`src/rtl/anton_neopixel_frame_scheduler_pkg.sv`:
```
// Shared definitions for the NeoPixel frame scheduler.
// Holds the scheduler state encoding and the default sizing parameters.
package anton_neopixel_frame_scheduler_pkg;

    localparam int INIT_TIMEOUT_DEFAULT   = 15;
    localparam int FRAME_CNT_BITS_DEFAULT = 8;

    typedef enum logic [2:0] {
        ENUM_SCHED_IDLE     = 3'd0,
        ENUM_SCHED_INIT     = 3'd1,
        ENUM_SCHED_STREAM   = 3'd2,
        ENUM_SCHED_LATCH    = 3'd3,
        ENUM_SCHED_STOPPING = 3'd4
    } sched_state_e;

endpackage

```
`src/rtl/anton_neopixel_init_handshake.sv`:
```
// initSlow request / initSlowDone wait with a bounded timeout.
// Emits single-cycle done or err while the request is outstanding.
module anton_neopixel_init_handshake
    import anton_neopixel_frame_scheduler_pkg::*;
#(
    parameter int INIT_TIMEOUT = INIT_TIMEOUT_DEFAULT
) (
    input  logic clk,
    input  logic rst,
    input  logic start,
    input  logic init_slow_done,
    output logic init_slow,
    output logic done,
    output logic err
);

    localparam int            CW   = $clog2(INIT_TIMEOUT + 1);
    localparam logic [CW-1:0] LAST = CW'(INIT_TIMEOUT - 1);

    logic          init_slow_q, init_slow_d;
    logic [CW-1:0] cnt_q, cnt_d;

    always_comb begin
        done        = init_slow_q && init_slow_done;
        err         = init_slow_q && !init_slow_done && (cnt_q == LAST);
        init_slow_d = init_slow_q;
        cnt_d       = cnt_q;
        if (start) begin
            init_slow_d = 1'b1;
            cnt_d       = '0;
        end else if (done || err) begin
            init_slow_d = 1'b0;
        end else if (init_slow_q) begin
            cnt_d = cnt_q + 1'b1;
        end
    end

    always_ff @(posedge clk or posedge rst) begin
        if (rst) begin
            init_slow_q <= 1'b0;
            cnt_q       <= '0;
        end else begin
            init_slow_q <= init_slow_d;
            cnt_q       <= cnt_d;
        end
    end

    assign init_slow = init_slow_q;

endmodule

```
`src/rtl/anton_neopixel_frame_scheduler.sv`:
```
// Frame-level sequencer for the NeoPixel stream: init handshake, run enable,
// frame counting and frame-boundary bank swapping.
module anton_neopixel_frame_scheduler
    import anton_neopixel_frame_scheduler_pkg::*;
#(
    parameter int FRAME_CNT_BITS = FRAME_CNT_BITS_DEFAULT,
    parameter int INIT_TIMEOUT   = INIT_TIMEOUT_DEFAULT
) (
    input  logic                      clk6_4mhz,
    input  logic                      reset,
    input  logic                      cmd_start,
    input  logic                      cmd_stop,
    input  logic                      cmd_swap,
    input  logic                      reg_ctrl_loop,
    input  logic [FRAME_CNT_BITS-1:0] reg_frame_limit,
    input  logic                      stream_pixel_of,
    input  logic                      stream_sync_of,
    input  logic                      initSlowDone,
    output logic                      initSlow,
    output logic                      reg_ctrl_run,
    output logic                      bank_sel,
    output logic                      busy,
    output logic                      frame_done,
    output logic [FRAME_CNT_BITS-1:0] frame_count,
    output logic                      init_err
);

    localparam logic [FRAME_CNT_BITS-1:0] ONE = FRAME_CNT_BITS'(1);

    sched_state_e              state_q, state_d;
    logic                      run_q, run_d;
    logic                      bank_q, bank_d;
    logic                      done_q, done_d;
    logic                      err_q, err_d;
    logic                      stop_pend_q, stop_pend_d;
    logic                      swap_pend_q, swap_pend_d;
    logic [FRAME_CNT_BITS-1:0] count_q, count_d;
    logic [FRAME_CNT_BITS-1:0] count_inc, limit_eff;
    logic                      limit_hit, swap_req, stop_req;
    logic                      hs_start, hs_done, hs_err;

    anton_neopixel_init_handshake #(
        .INIT_TIMEOUT(INIT_TIMEOUT)
    ) u_init (
        .clk           (clk6_4mhz),
        .rst           (reset),
        .start         (hs_start),
        .init_slow_done(initSlowDone),
        .init_slow     (initSlow),
        .done          (hs_done),
        .err           (hs_err)
    );

    // Requests arriving on the boundary cycle itself still take effect.
    always_comb begin
        count_inc = (&count_q) ? count_q : count_q + ONE;
        limit_eff = (reg_frame_limit == '0) ? ONE : reg_frame_limit;
        limit_hit = !reg_ctrl_loop && (count_inc >= limit_eff);
        swap_req  = swap_pend_q || cmd_swap;
        stop_req  = stop_pend_q || cmd_stop;
    end

    always_comb begin
        state_d     = state_q;
        run_d       = run_q;
        bank_d      = bank_q;
        done_d      = 1'b0;
        err_d       = err_q;
        count_d     = count_q;
        stop_pend_d = stop_req;
        swap_pend_d = swap_req;
        hs_start    = 1'b0;
        unique case (state_q)
            ENUM_SCHED_IDLE: begin
                stop_pend_d = 1'b0;
                if (swap_req) begin
                    bank_d      = ~bank_q;
                    swap_pend_d = 1'b0;
                end
                if (cmd_start) begin
                    state_d     = ENUM_SCHED_INIT;
                    hs_start    = 1'b1;
                    count_d     = '0;
                    err_d       = 1'b0;
                    stop_pend_d = cmd_stop;
                end
            end
            ENUM_SCHED_INIT: begin
                if (hs_done) begin
                    state_d = ENUM_SCHED_STREAM;
                    run_d   = 1'b1;
                end else if (hs_err) begin
                    state_d     = ENUM_SCHED_IDLE;
                    err_d       = 1'b1;
                    stop_pend_d = 1'b0;
                end
            end
            ENUM_SCHED_STREAM: begin
                if (stream_pixel_of) state_d = ENUM_SCHED_LATCH;
            end
            ENUM_SCHED_LATCH: begin
                if (stream_sync_of) begin
                    done_d  = 1'b1;
                    count_d = count_inc;
                    if (swap_req) begin
                        bank_d      = ~bank_q;
                        swap_pend_d = 1'b0;
                    end
                    if (stop_req || limit_hit) begin
                        run_d   = 1'b0;
                        state_d = ENUM_SCHED_STOPPING;
                    end else begin
                        state_d = ENUM_SCHED_STREAM;
                    end
                end
            end
            ENUM_SCHED_STOPPING: begin
                state_d     = ENUM_SCHED_IDLE;
                run_d       = 1'b0;
                stop_pend_d = 1'b0;
            end
            default: begin
                state_d = ENUM_SCHED_IDLE;
                run_d   = 1'b0;
            end
        endcase
    end

    always_ff @(posedge clk6_4mhz or posedge reset) begin
        if (reset) begin
            state_q     <= ENUM_SCHED_IDLE;
            run_q       <= 1'b0;
            bank_q      <= 1'b0;
            done_q      <= 1'b0;
            err_q       <= 1'b0;
            count_q     <= '0;
            stop_pend_q <= 1'b0;
            swap_pend_q <= 1'b0;
        end else begin
            state_q     <= state_d;
            run_q       <= run_d;
            bank_q      <= bank_d;
            done_q      <= done_d;
            err_q       <= err_d;
            count_q     <= count_d;
            stop_pend_q <= stop_pend_d;
            swap_pend_q <= swap_pend_d;
        end
    end

    assign reg_ctrl_run = run_q;
    assign bank_sel     = bank_q;
    assign busy         = (state_q != ENUM_SCHED_IDLE);
    assign frame_done   = done_q;
    assign frame_count  = count_q;
    assign init_err     = err_q;

endmodule

```
`config.mk`:
```
export PLATFORM = ihp-sg13g2
export DESIGN_NAME = anton_neopixel_frame_scheduler
export DESIGN_NICKNAME = d
export VERILOG_FILES = /design/src/rtl/anton_neopixel_frame_scheduler_pkg.sv /design/src/rtl/anton_neopixel_init_handshake.sv /design/src/rtl/anton_neopixel_frame_scheduler.sv
export SDC_FILE = /design/constraint.sdc
export NUM_CORES = 1
export LEC_CHECK = 0
export BUFFER_PORTS_ARGS = -buffer_cell sg13g2_buf_2
export CELL_PAD_IN_SITES_DETAIL_PLACEMENT = 1
export CELL_PAD_IN_SITES_GLOBAL_PLACEMENT = 2
export CORE_MARGIN = 25
export CORE_UTILIZATION = 38
export DETAILED_ROUTE_END_ITERATION = 10
export GPL_TIMING_DRIVEN = 0
export PLACE_DENSITY_LB_ADDON = 0.1
export REMOVE_ABC_BUFFERS = 1
export SLEW_MARGIN = 5
export SYNTH_ARGS = -nofsm -noshare
export SYNTH_HDL_FRONTEND = slang
export SYNTH_SLANG_ARGS = --single-unit
```
`constraint.sdc`:
```
create_clock -name clk6_4mhz -period 4.15 [get_ports clk6_4mhz]
set_clock_uncertainty 0.1 [all_clocks]
set_input_delay 0.83 -clock clk6_4mhz [delete_from_list [all_inputs] [get_ports clk6_4mhz]]
set_output_delay 0.83 -clock clk6_4mhz [all_outputs]
set_load 0.005 [all_outputs]
```
==> reports/metrics.csv, run 1 <==
metric,value,unit
outcome,finished clean,
number of synthesis warnings,1,
width of the die,132,µm
peak supply drop,3.03,mV
Cell variety after synth,30,
"Area growth, synth to finish",11.5,%
Max-slew headroom,0.854,
area of combinational cells with multiple inputs,1290,µm²
cell at the slowest stage of the critical path,sg13g2_a221oi_1,
clock latency reported for the late side of the worst-skew pair,190,ps
gate count after technology mapping,172,
Ant. Diodes,0,
source of the worst hold timing path,bank_sel,
Worst Max-Slew Pin Slew,367,ps
clock-pin transition on the worst setup and hold timing paths,40,ps
GRT Max-Usage Layer,Metal2,
post-synthesis sequential area ratio,0.418,
cell area after synthesis,2580,µm²
Metal4 track demand over resource in global routing,0,
master cell of the clock root buffer,sg13g2_buf_4,
net count of the finished layout,231,
final hold violations,0,
half-perimeter wire length after detailed placement,4750,µm
total Metal4 wirelength after detailed routing,36,µm
longest individual stage delay on the worst path,290,ps
unrepaired setup endpoints after global routing,no,
sum of negative setup slack,0,ps
worst reg2reg startpoint,frame_count[2],
last weighted congestion value of the routability-driven placer,0.494,
mean instance size in the synthesized netlist,15.0,µm²
sum of routed wire segments on Metal2,3240,µm
filler cell count in the final layout,467,
core box area,6480,µm²
worst hold path stage count,1,
most common library cell in the layout ignoring fill and taps,sg13g2_buf_2,
Metal2 usage,0.122,
Resized cells post-CTS,0,
total power consumption of the routed design,0.670,mW
I/O pin count,31,
Worst R2R End,state_q[1],
Slew Limit Fails,0,
Critical Path End Type,flop,
peak fanout along the critical path,6,
register area,1080,µm²
internal reg-to-reg setup slack,2330,ps
number of clock sinks,22,
TritonCTS clock tree,built,
Final Critical Period,1970,ps
leak pwr,219,nW
worst min-delay path endpoint,bank_sel,
final setup violation count,0,
post-route cell area,2870,µm²
depth of the worst register-to-register path,8,
gr usage total,0.0478,
maximum number of pins on one net before global-route repair,9,
first-pass GRT wire length,9610,µm
max-fanout violation count,0,
Synth Register Bits,22,
overflow left after global routing,0,
Crit Path Category,in2reg,
HP Class,reg2reg,
post-detailed-route via-to-cell ratio,6.24,
share of the clock period used by the worst path,0.474,
number of rows created at floorplan,21,
power density relative to cell area,233,nW/µm²
critical-path cell list,buf_2 > nor4_1 > a221oi_1 > nor2_1 > o21ai_1 > a221oi_1 > nor2_1 > nor3_1,
number of cells in the finished layout apart from fillers,214,
final routed DRC violation total,0,
post-detailed-placement cell area,2790,µm²
starting DRC count in detailed routing,72,
number of buffers between clock root and the deepest sink,2,
Max-cap violations,0,
share of post-route cells with drive strength above 1,0.178,
cts hold-fix bufs,0,
highest-count cells in the layout ignoring fill and taps,"sg13g2_buf_2 (30), sg13g2_dfrbpq_1 (22), sg13g2_nor2_1 (19)",
Metal3 routing resource usage after global routing,0.0746,
starting density of the core,0.398,
Routed Wire Length,5860,µm
number of search-and-repair iterations in the first detailed-routing pass,4,
Metal3 routed wirelength,2570,µm
number of antenna violations at the first check in global routing,0,
data arrival time at the worst-slack endpoint,1920,ps
top achievable clock speed,508,MHz
startpoint type of the worst setup path,input port,
TritonCTS Buffers,5,
tap cell instance count,0,
worst slack on hold paths,180,ps
total instance count after detailed placement,207,
Crit path required time,4100,ps
vertical die dimension,132,µm
number of post-CTS setup repair buffers,0,
vias in the first global route,1468,
Post-DRT Antenna Nets,0,
die footprint,17500,µm²
routed vias,1336,
IO Port Bufs,30,
number of levels the H-tree was split into,2,
post-detailed-route wirelength per cell,27.4,µm
[registers in the layout (all words and copies together) (netlist names)]
| register | cells |
|---|---|
| frame_count | 8 |
| u_init.cnt_q | 4 |
| state_q | 3 |
| bank_sel | 1 |
| frame_done | 1 |
| init_err | 1 |
| reg_ctrl_run | 1 |
| stop_pend_q | 1 |
| swap_pend_q | 1 |
| u_init.init_slow | 1 |
[through the flow]
| stage | utilization | setup WS, ps |
|---|---|---|
| global route | 0.444 | 2000 |
| global placement | 0.417 | 1970 |
| finish | 0.444 | 2180 |
| floorplan | - | 2380 |
| CTS | 0.444 | 2180 |
| detailed placement | 0.431 | 1980 |
[where the power goes]
group / switching [mW] / internal, mW
logic: 0.0936 / 0.0822
clock network: 0.0472 / 0.0459
registers: 0.0350 / 0.366
total: 0.176 / 0.494
[synth_stat cells]
| master | number | area share |
|---|---|---|
| sg13g2_a21o_1 | 3 | 0.015 |
| sg13g2_a21oi_1 | 16 | 0.056 |
| sg13g2_a221oi_1 | 5 | 0.028 |
| sg13g2_a22oi_1 | 3 | 0.013 |
| sg13g2_and2_1 | 3 | 0.011 |
| sg13g2_and3_2 | 1 | 0.0049 |
| sg13g2_and4_1 | 2 | 0.011 |
| sg13g2_buf_1 | 2 | 0.0056 |
| sg13g2_buf_16 | 1 | 0.018 |
| sg13g2_buf_4 | 1 | 0.0056 |
| sg13g2_buf_8 | 3 | 0.027 |
| sg13g2_dfrbpq_1 | 22 | 0.42 |
| sg13g2_inv_1 | 12 | 0.025 |
| sg13g2_mux2_1 | 1 | 0.0070 |
| sg13g2_mux4_1 | 1 | 0.015 |
| sg13g2_nand2_1 | 13 | 0.037 |
| sg13g2_nand2b_1 | 5 | 0.018 |
| sg13g2_nand3_1 | 10 | 0.035 |
| sg13g2_nand4_1 | 6 | 0.025 |
| sg13g2_nor2_1 | 19 | 0.054 |
| sg13g2_nor2b_1 | 8 | 0.028 |
| sg13g2_nor3_1 | 9 | 0.032 |
| sg13g2_nor3_2 | 1 | 0.0063 |
| sg13g2_nor4_1 | 2 | 0.0085 |
| sg13g2_o21ai_1 | 13 | 0.046 |
| sg13g2_or2_1 | 2 | 0.0070 |
| sg13g2_or2_2 | 1 | 0.0042 |
| sg13g2_or4_1 | 1 | 0.0056 |
| sg13g2_xnor2_1 | 2 | 0.011 |
| sg13g2_xor2_1 | 4 | 0.023 |
[worst max-delay path by stage]
| stage | depth (start not counted) | slack [ps] | startpoint | end |
|---|---|---|---|---|
| 2_1_floorplan | 7 | 2380 | reg_frame_limit[6] | reg_ctrl_run |
| 3_3_place_gp | 8 | 1970 | reg_frame_limit[6] | reg_ctrl_run |
| 3_5_place_dp | 8 | 1980 | reg_frame_limit[6] | state_q[1] |
| 4_1_cts | 8 | 2180 | reg_frame_limit[6] | state_q[1] |
| 5_1_grt | 8 | 2000 | reg_frame_limit[6] | state_q[1] |
| 6_report | 8 | 2180 | reg_frame_limit[6] | state_q[1] |
[worst max-delay path, delay by kind of cell]
kind / cells / cell delay (ps)
buf+inv: 1 / 80
compound gates: 3 / 520
simple gates: 4 / 500
[cells by family (layout without fill, tap and decap cells)]
logic type / count (synthesis) / in the layout / share of synthesized area
compound gates: 40 / 40 / 0.158
xor+xnor: 6 / 6 / 0.0338
buf+inv: 19 / 61 / 0.0817
flops: 22 / 22 / 0.418
mux: 2 / 2 / 0.0218
simple gates: 83 / 83 / 0.287
[final cells by class]
type	count	area share
clock buffers	5	0.0253
repair buffers	42	0.125
multi-input cells	131	0.448
inverters	12	0.0227
flip-flops and latches	22	0.375
clock inverters	2	0.00379
[metal layers]
metal   part of all wire  vias up
Metal1                 -      707
Metal2              0.55      621
Metal3              0.44        8
Metal4            0.0061        0
Metal5                 0        -
Power figures use the tool's default switching activity.
==> run 2: changes to the inputs <==
--- a/config.mk
+++ b/config.mk
@@ -9,7 +9,7 @@
 export CELL_PAD_IN_SITES_DETAIL_PLACEMENT = 1
 export CELL_PAD_IN_SITES_GLOBAL_PLACEMENT = 2
 export CORE_MARGIN = 25
-export CORE_UTILIZATION = 38
+export CORE_UTILIZATION = 32
 export DETAILED_ROUTE_END_ITERATION = 10
 export GPL_TIMING_DRIVEN = 0
 export PLACE_DENSITY_LB_ADDON = 0.1
==> constraint.sdc (replaced) <==
create_clock -name clk6_4mhz -period 1.7 [get_ports clk6_4mhz]
set_clock_uncertainty 0.1 [all_clocks]
set_input_delay 0.34 -clock clk6_4mhz [delete_from_list [all_inputs] [get_ports clk6_4mhz]]
set_output_delay 0.34 -clock clk6_4mhz [all_outputs]
set_load 0.005 [all_outputs]
==> run 2 against run 1 <==
Worst setup slack worse by 2100 ps. Critical endpoint is now reg_ctrl_run. Cell count up 5.6%. Sequential power up 150%. Clock-buffer cell count unchanged. Hold slack better by 5.6 ps. Largest cell class unchanged. Critical path depth up 1. Design area up 6.3%. Via count up 5.1%.
==> reports/metrics.csv, run 2 (same netlist as run 1, synthesis figures left out) <==
metric,value,unit
gr usage total,0.0456,
share of the clock period used by the worst path,0.937,
overflow left after global routing,0,
top achievable clock speed,628,MHz
number of clock sinks,22,
Crit Path Category,reg2reg,
width of the die,140,µm
Critical Path End Type,flop,
critical-path cell list,buf_8 > and4_2 > buf_1 > and3_2 > a21oi_1 > o21ai_1 > nand3_1 > o21ai_1 > a21oi_1,
clock latency reported for the late side of the worst-skew pair,190,ps
number of levels the H-tree was split into,2,
internal reg-to-reg setup slack,110,ps
area of combinational cells with multiple inputs,1310,µm²
longest individual stage delay on the worst path,210,ps
Crit path required time,1680,ps
Slew Limit Fails,0,
"Area growth, synth to finish",18.6,%
startpoint type of the worst setup path,flop,
post-route cell area,3060,µm²
post-detailed-placement cell area,2780,µm²
post-layout util,0.394,
Post-DRT Antenna Nets,0,
total power consumption of the routed design,1.69,mW
master cell of the clock root buffer,sg13g2_buf_4,
total instance count after detailed placement,206,
Worst Max-Slew Pin Slew,395,ps
vias in the first global route,1496,
I/O pin count,31,
share of post-route cells with drive strength above 1,0.230,
routed vias,1404,
Max-cap violations,0,
outcome,finished clean,
setup ws final,108,ps
filler cell count in the final layout,583,
last weighted congestion value of the routability-driven placer,0.518,
number of search-and-repair iterations in the first detailed-routing pass,4,
highest-count cells in the layout ignoring fill and taps,"sg13g2_buf_2 (32), sg13g2_dfrbpq_1 (19), sg13g2_nor2_1 (18)",
number of cells in the finished layout apart from fillers,226,
number of antenna violations at the first check in global routing,0,
max-fanout violation count,0,
starting DRC count in detailed routing,101,
sum of negative setup slack,0,ps
TritonCTS Buffers,5,
register area,1080,µm²
cell at the slowest stage of the critical path,sg13g2_dfrbpq_2,
first-pass GRT wire length,9900,µm
maximum number of pins on one net before global-route repair,9,
setup slack after placement,-164,ps
starting density of the core,0.332,
clock-pin transition on the worst setup and hold timing paths,50,ps
TritonCTS clock tree,built,
leak pwr,286,nW
post-detailed-route via-to-cell ratio,6.21,
Routed Wire Length,6330,µm
net count of the finished layout,243,
cts hold-fix bufs,0,
worst slack on hold paths,186,ps
power density relative to cell area,554,nW/µm²
number of rows created at floorplan,23,
peak supply drop,4.56,mV
most common library cell in the layout ignoring fill and taps,sg13g2_buf_2,
Final Critical Period,1590,ps
final hold violations,0,
tap cell instance count,0,
final setup violation count,0,
max FFs per register,8,
vertical die dimension,140,µm
Ant. Diodes,0,
number of buffers between clock root and the deepest sink,2,
final routed DRC violation total,0,
die footprint,19500,µm²
post-detailed-route wirelength per cell,28.0,µm
half-perimeter wire length after detailed placement,4850,µm
HP Class,reg2reg,
peak fanout along the critical path,8,
core box area,7760,µm²
Max-slew headroom,0.843,
IO Port Bufs,30,
data arrival time at the worst-slack endpoint,1570,ps
-- run 2: cell types whose count changed in the layout (fill, tap and decap cells not counted), sizes merged --
cell	previous run	this run
buf	47	59
-- run 2: layout make-up --
| class | count | area share |
|---|---|---|
| inverter | 12 | 0.0214 |
| multi-input combinational | 131 | 0.429 |
| clock buffer | 5 | 0.0238 |
| sequential | 22 | 0.355 |
| timing repair buffer | 54 | 0.168 |
| clock inverter | 2 | 0.00356 |
-- run 2: metal layers --
layer	GRT usage	routed length (µm)	share of wire
Metal2	0.118	3510	0.56
Metal3	0.0705	2770	0.44
Metal4	0	47	0.0074
Metal5	0	0	0
-- run 2: where the power goes --
group	internal, mW	switching (mW)	total [mW]
clock network	0.112	0.121	0.234
registers	0.898	0.0881	0.986
logic	0.242	0.232	0.474
-- run 2: worst paths after layout --
path | start | to | depth (start not counted)
worst max register to register | frame_count[0] | reg_ctrl_run | 9
worst min register to register | bank_sel | bank_sel | 1
min in group asynchronous | reset | u_init.cnt_q[2] | 3
worst min-delay path | bank_sel | bank_sel | 1
max in group asynchronous | reset | frame_count[5] | 4
worst max-delay path | frame_count[0] | reg_ctrl_run | 9
-- run 2: critical path, delay by kind of cell, from the launching register on --
family / cells / cell delay, ps
and+or+nand+nor: 3 / 510
AOI/OAI and AO/OA: 4 / 460
DFF: 1 / 210
buffers and inverters: 2 / 190
-- run 2: what timing repair did --
item                                    4_1_cts  5_1_grt
setup buffers                                 7        6
pin swaps                                     3        4
endpoints found under the setup margin        3        7
gates resized for setup                       2       16
==> run 3: changes to the inputs <==
--- a/config.mk
+++ b/config.mk
@@ -8,12 +8,12 @@
 export BUFFER_PORTS_ARGS = -buffer_cell sg13g2_buf_2
 export CELL_PAD_IN_SITES_DETAIL_PLACEMENT = 1
 export CELL_PAD_IN_SITES_GLOBAL_PLACEMENT = 2
-export CORE_MARGIN = 25
 export CORE_UTILIZATION = 32
 export DETAILED_ROUTE_END_ITERATION = 10
 export GPL_TIMING_DRIVEN = 0
 export PLACE_DENSITY_LB_ADDON = 0.1
 export REMOVE_ABC_BUFFERS = 1
+export SETUP_SLACK_MARGIN = 0.15
 export SLEW_MARGIN = 5
 export SYNTH_ARGS = -nofsm -noshare
 export SYNTH_HDL_FRONTEND = slang
==> run 3 against run 2 <==
Sequential power is 0.5% higher. Clock power is 3% lower. Wire length decreased by 5.7%. Worst setup slack better by 46 ps. Combinational power increased by 5.9%. Fmax rose by 3.0%. Register-to-register slack better by 50 ps. Total power increased by 1.5%. Core utilization increased by 0.72 points. Sequential share of layout area fell by 0.64 points. First-iteration DRC count fell by 74%. Critical endpoint unchanged.
==> reports/metrics.csv, run 3 (same netlist as run 1, synthesis figures left out) <==
metric,value,unit
outcome,finished clean,
register area,1080,µm²
I/O pin count,31,
gr usage total,0.0552,
Routed Wire Length,5970,µm
net count of the finished layout,248,
total power consumption of the routed design,1.72,mW
vias in the first global route,1492,
filler cell count in the final layout,598,
post-detailed-route wirelength per cell,25.8,µm
peak fanout along the critical path,7,
leak pwr,278,nW
tap cell instance count,0,
core box area,7760,µm²
cts hold-fix bufs,0,
number of cells in the finished layout apart from fillers,231,
worst reg2reg startpoint,frame_count[0],
Crit Path Category,reg2reg,
Post-DRT Antenna Nets,0,
total instance count after detailed placement,206,
final setup violation count,0,
worst hold path stage count,1,
half-perimeter wire length after detailed placement,4690,µm
die footprint,15600,µm²
width of the die,125,µm
Max-cap violations,0,
Ant. Diodes,0,
data arrival time at the worst-slack endpoint,1510,ps
peak supply drop,4.40,mV
vertical die dimension,125,µm
top achievable clock speed,647,MHz
Crit path required time,1670,ps
first-pass GRT wire length,9580,µm
max-fanout violation count,0,
starting density of the core,0.332,
depth of the worst register-to-register path,10,
Worst R2R End,reg_ctrl_run,
IO Port Bufs,30,
overflow left after global routing,0,
setup slack after placement,-175,ps
number of search-and-repair iterations in the first detailed-routing pass,4,
share of the clock period used by the worst path,0.909,
max FFs per register,8,
Slew Limit Fails,0,
routed vias,1379,
power density relative to cell area,552,nW/µm²
starting DRC count in detailed routing,26,
worst slack on hold paths,185,ps
number of clock sinks,22,
clock latency reported for the late side of the worst-skew pair,190,ps
TritonCTS clock tree,built,
"Area growth, synth to finish",20.8,%
Max-slew headroom,0.846,
maximum number of pins on one net before global-route repair,9,
startpoint type of the worst setup path,flop,
share of post-route cells with drive strength above 1,0.247,
setup ws final,154,ps
number of levels the H-tree was split into,2,
most common library cell in the layout ignoring fill and taps,sg13g2_buf_2,
Worst Max-Slew Pin Slew,387,ps
internal reg-to-reg setup slack,150,ps
Final Critical Period,1550,ps
post-detailed-route via-to-cell ratio,5.97,
source of the worst hold timing path,bank_sel,
clock-pin transition on the worst setup and hold timing paths,40,ps
worst min-delay path endpoint,bank_sel,
unrepaired setup endpoints after global routing,yes,
TritonCTS Buffers,5,
number of buffers between clock root and the deepest sink,2,
last weighted congestion value of the routability-driven placer,0.489,
number of rows created at floorplan,23,
highest-count cells in the layout ignoring fill and taps,"sg13g2_buf_2 (33), sg13g2_buf_1 (22), sg13g2_dfrbpq_1 (19)",
number of antenna violations at the first check in global routing,0,
post-layout util,0.401,
area of combinational cells with multiple inputs,1340,µm²
Critical Path End Type,flop,
final hold violations,0,
final routed DRC violation total,0,
master cell of the clock root buffer,sg13g2_buf_4,
HP Class,reg2reg,
## run 3: stage by stage
step | instance area (µm²) | setup TNS (ps)
CTS | 2970 | 0
finish | 3110 | 0
global route | 3110 | 0
detailed placement | 2780 | -364
floorplan | 2430 | 0
global placement | 2700 | -167
## run 3: routing by layer
layer | global-route usage | wire, µm | vias up
Metal1 | - | - | 747
Metal2 | 0.141 | 3330 | 628
Metal3 | 0.0864 | 2610 | 4
Metal4 | 0 | 34 | 0
Metal5 | 0 | 0 | -
## run 3: final cells by class
type                            count  area share
Inverter                           12      0.0210
Timing Repair Buffer               59       0.175
Sequential cell                    22       0.348
Clock inverter                      2     0.00350
Multi-Input combinational cell    131       0.429
Clock buffer                        5      0.0233
## run 3: how the worst max path moves through the flow
| stage | from | endpoint | slack (ps) |
|---|---|---|---|
| after floorplan | frame_count[2] | reg_ctrl_run | 270 |
| after global placement | frame_count[2] | reg_ctrl_run | -90 |
| after detailed placement | frame_count[0] | state_q[1] | -180 |
| after CTS | frame_count[0] | state_q[1] | 150 |
| after global routing | frame_count[0] | reg_ctrl_run | 20 |
| final | frame_count[0] | reg_ctrl_run | 150 |
## run 3: report_power, final
group | switching, mW | internal (mW)
logic | 0.240 | 0.262
registers | 0.0932 | 0.898
clock network | 0.113 | 0.112
total | 0.446 | 1.27
## run 3: worst max-delay path, cell delays in order (launching register included)
cell and delay (ps):
sg13g2_dfrbpq_2 210, sg13g2_buf_8 80, sg13g2_and4_2 210, sg13g2_nand3_1 130
sg13g2_buf_1 110, sg13g2_mux2_1 140, sg13g2_o21ai_1 60, sg13g2_a221oi_1 100
sg13g2_buf_2 140, sg13g2_o21ai_1 80, sg13g2_a21oi_1 70
## run 3: what timing repair did
action	in CTS	in global routing
setup buffers	7	11
endpoints found under the setup margin	4	10
resized for setup	14	9
pin swaps	7	11
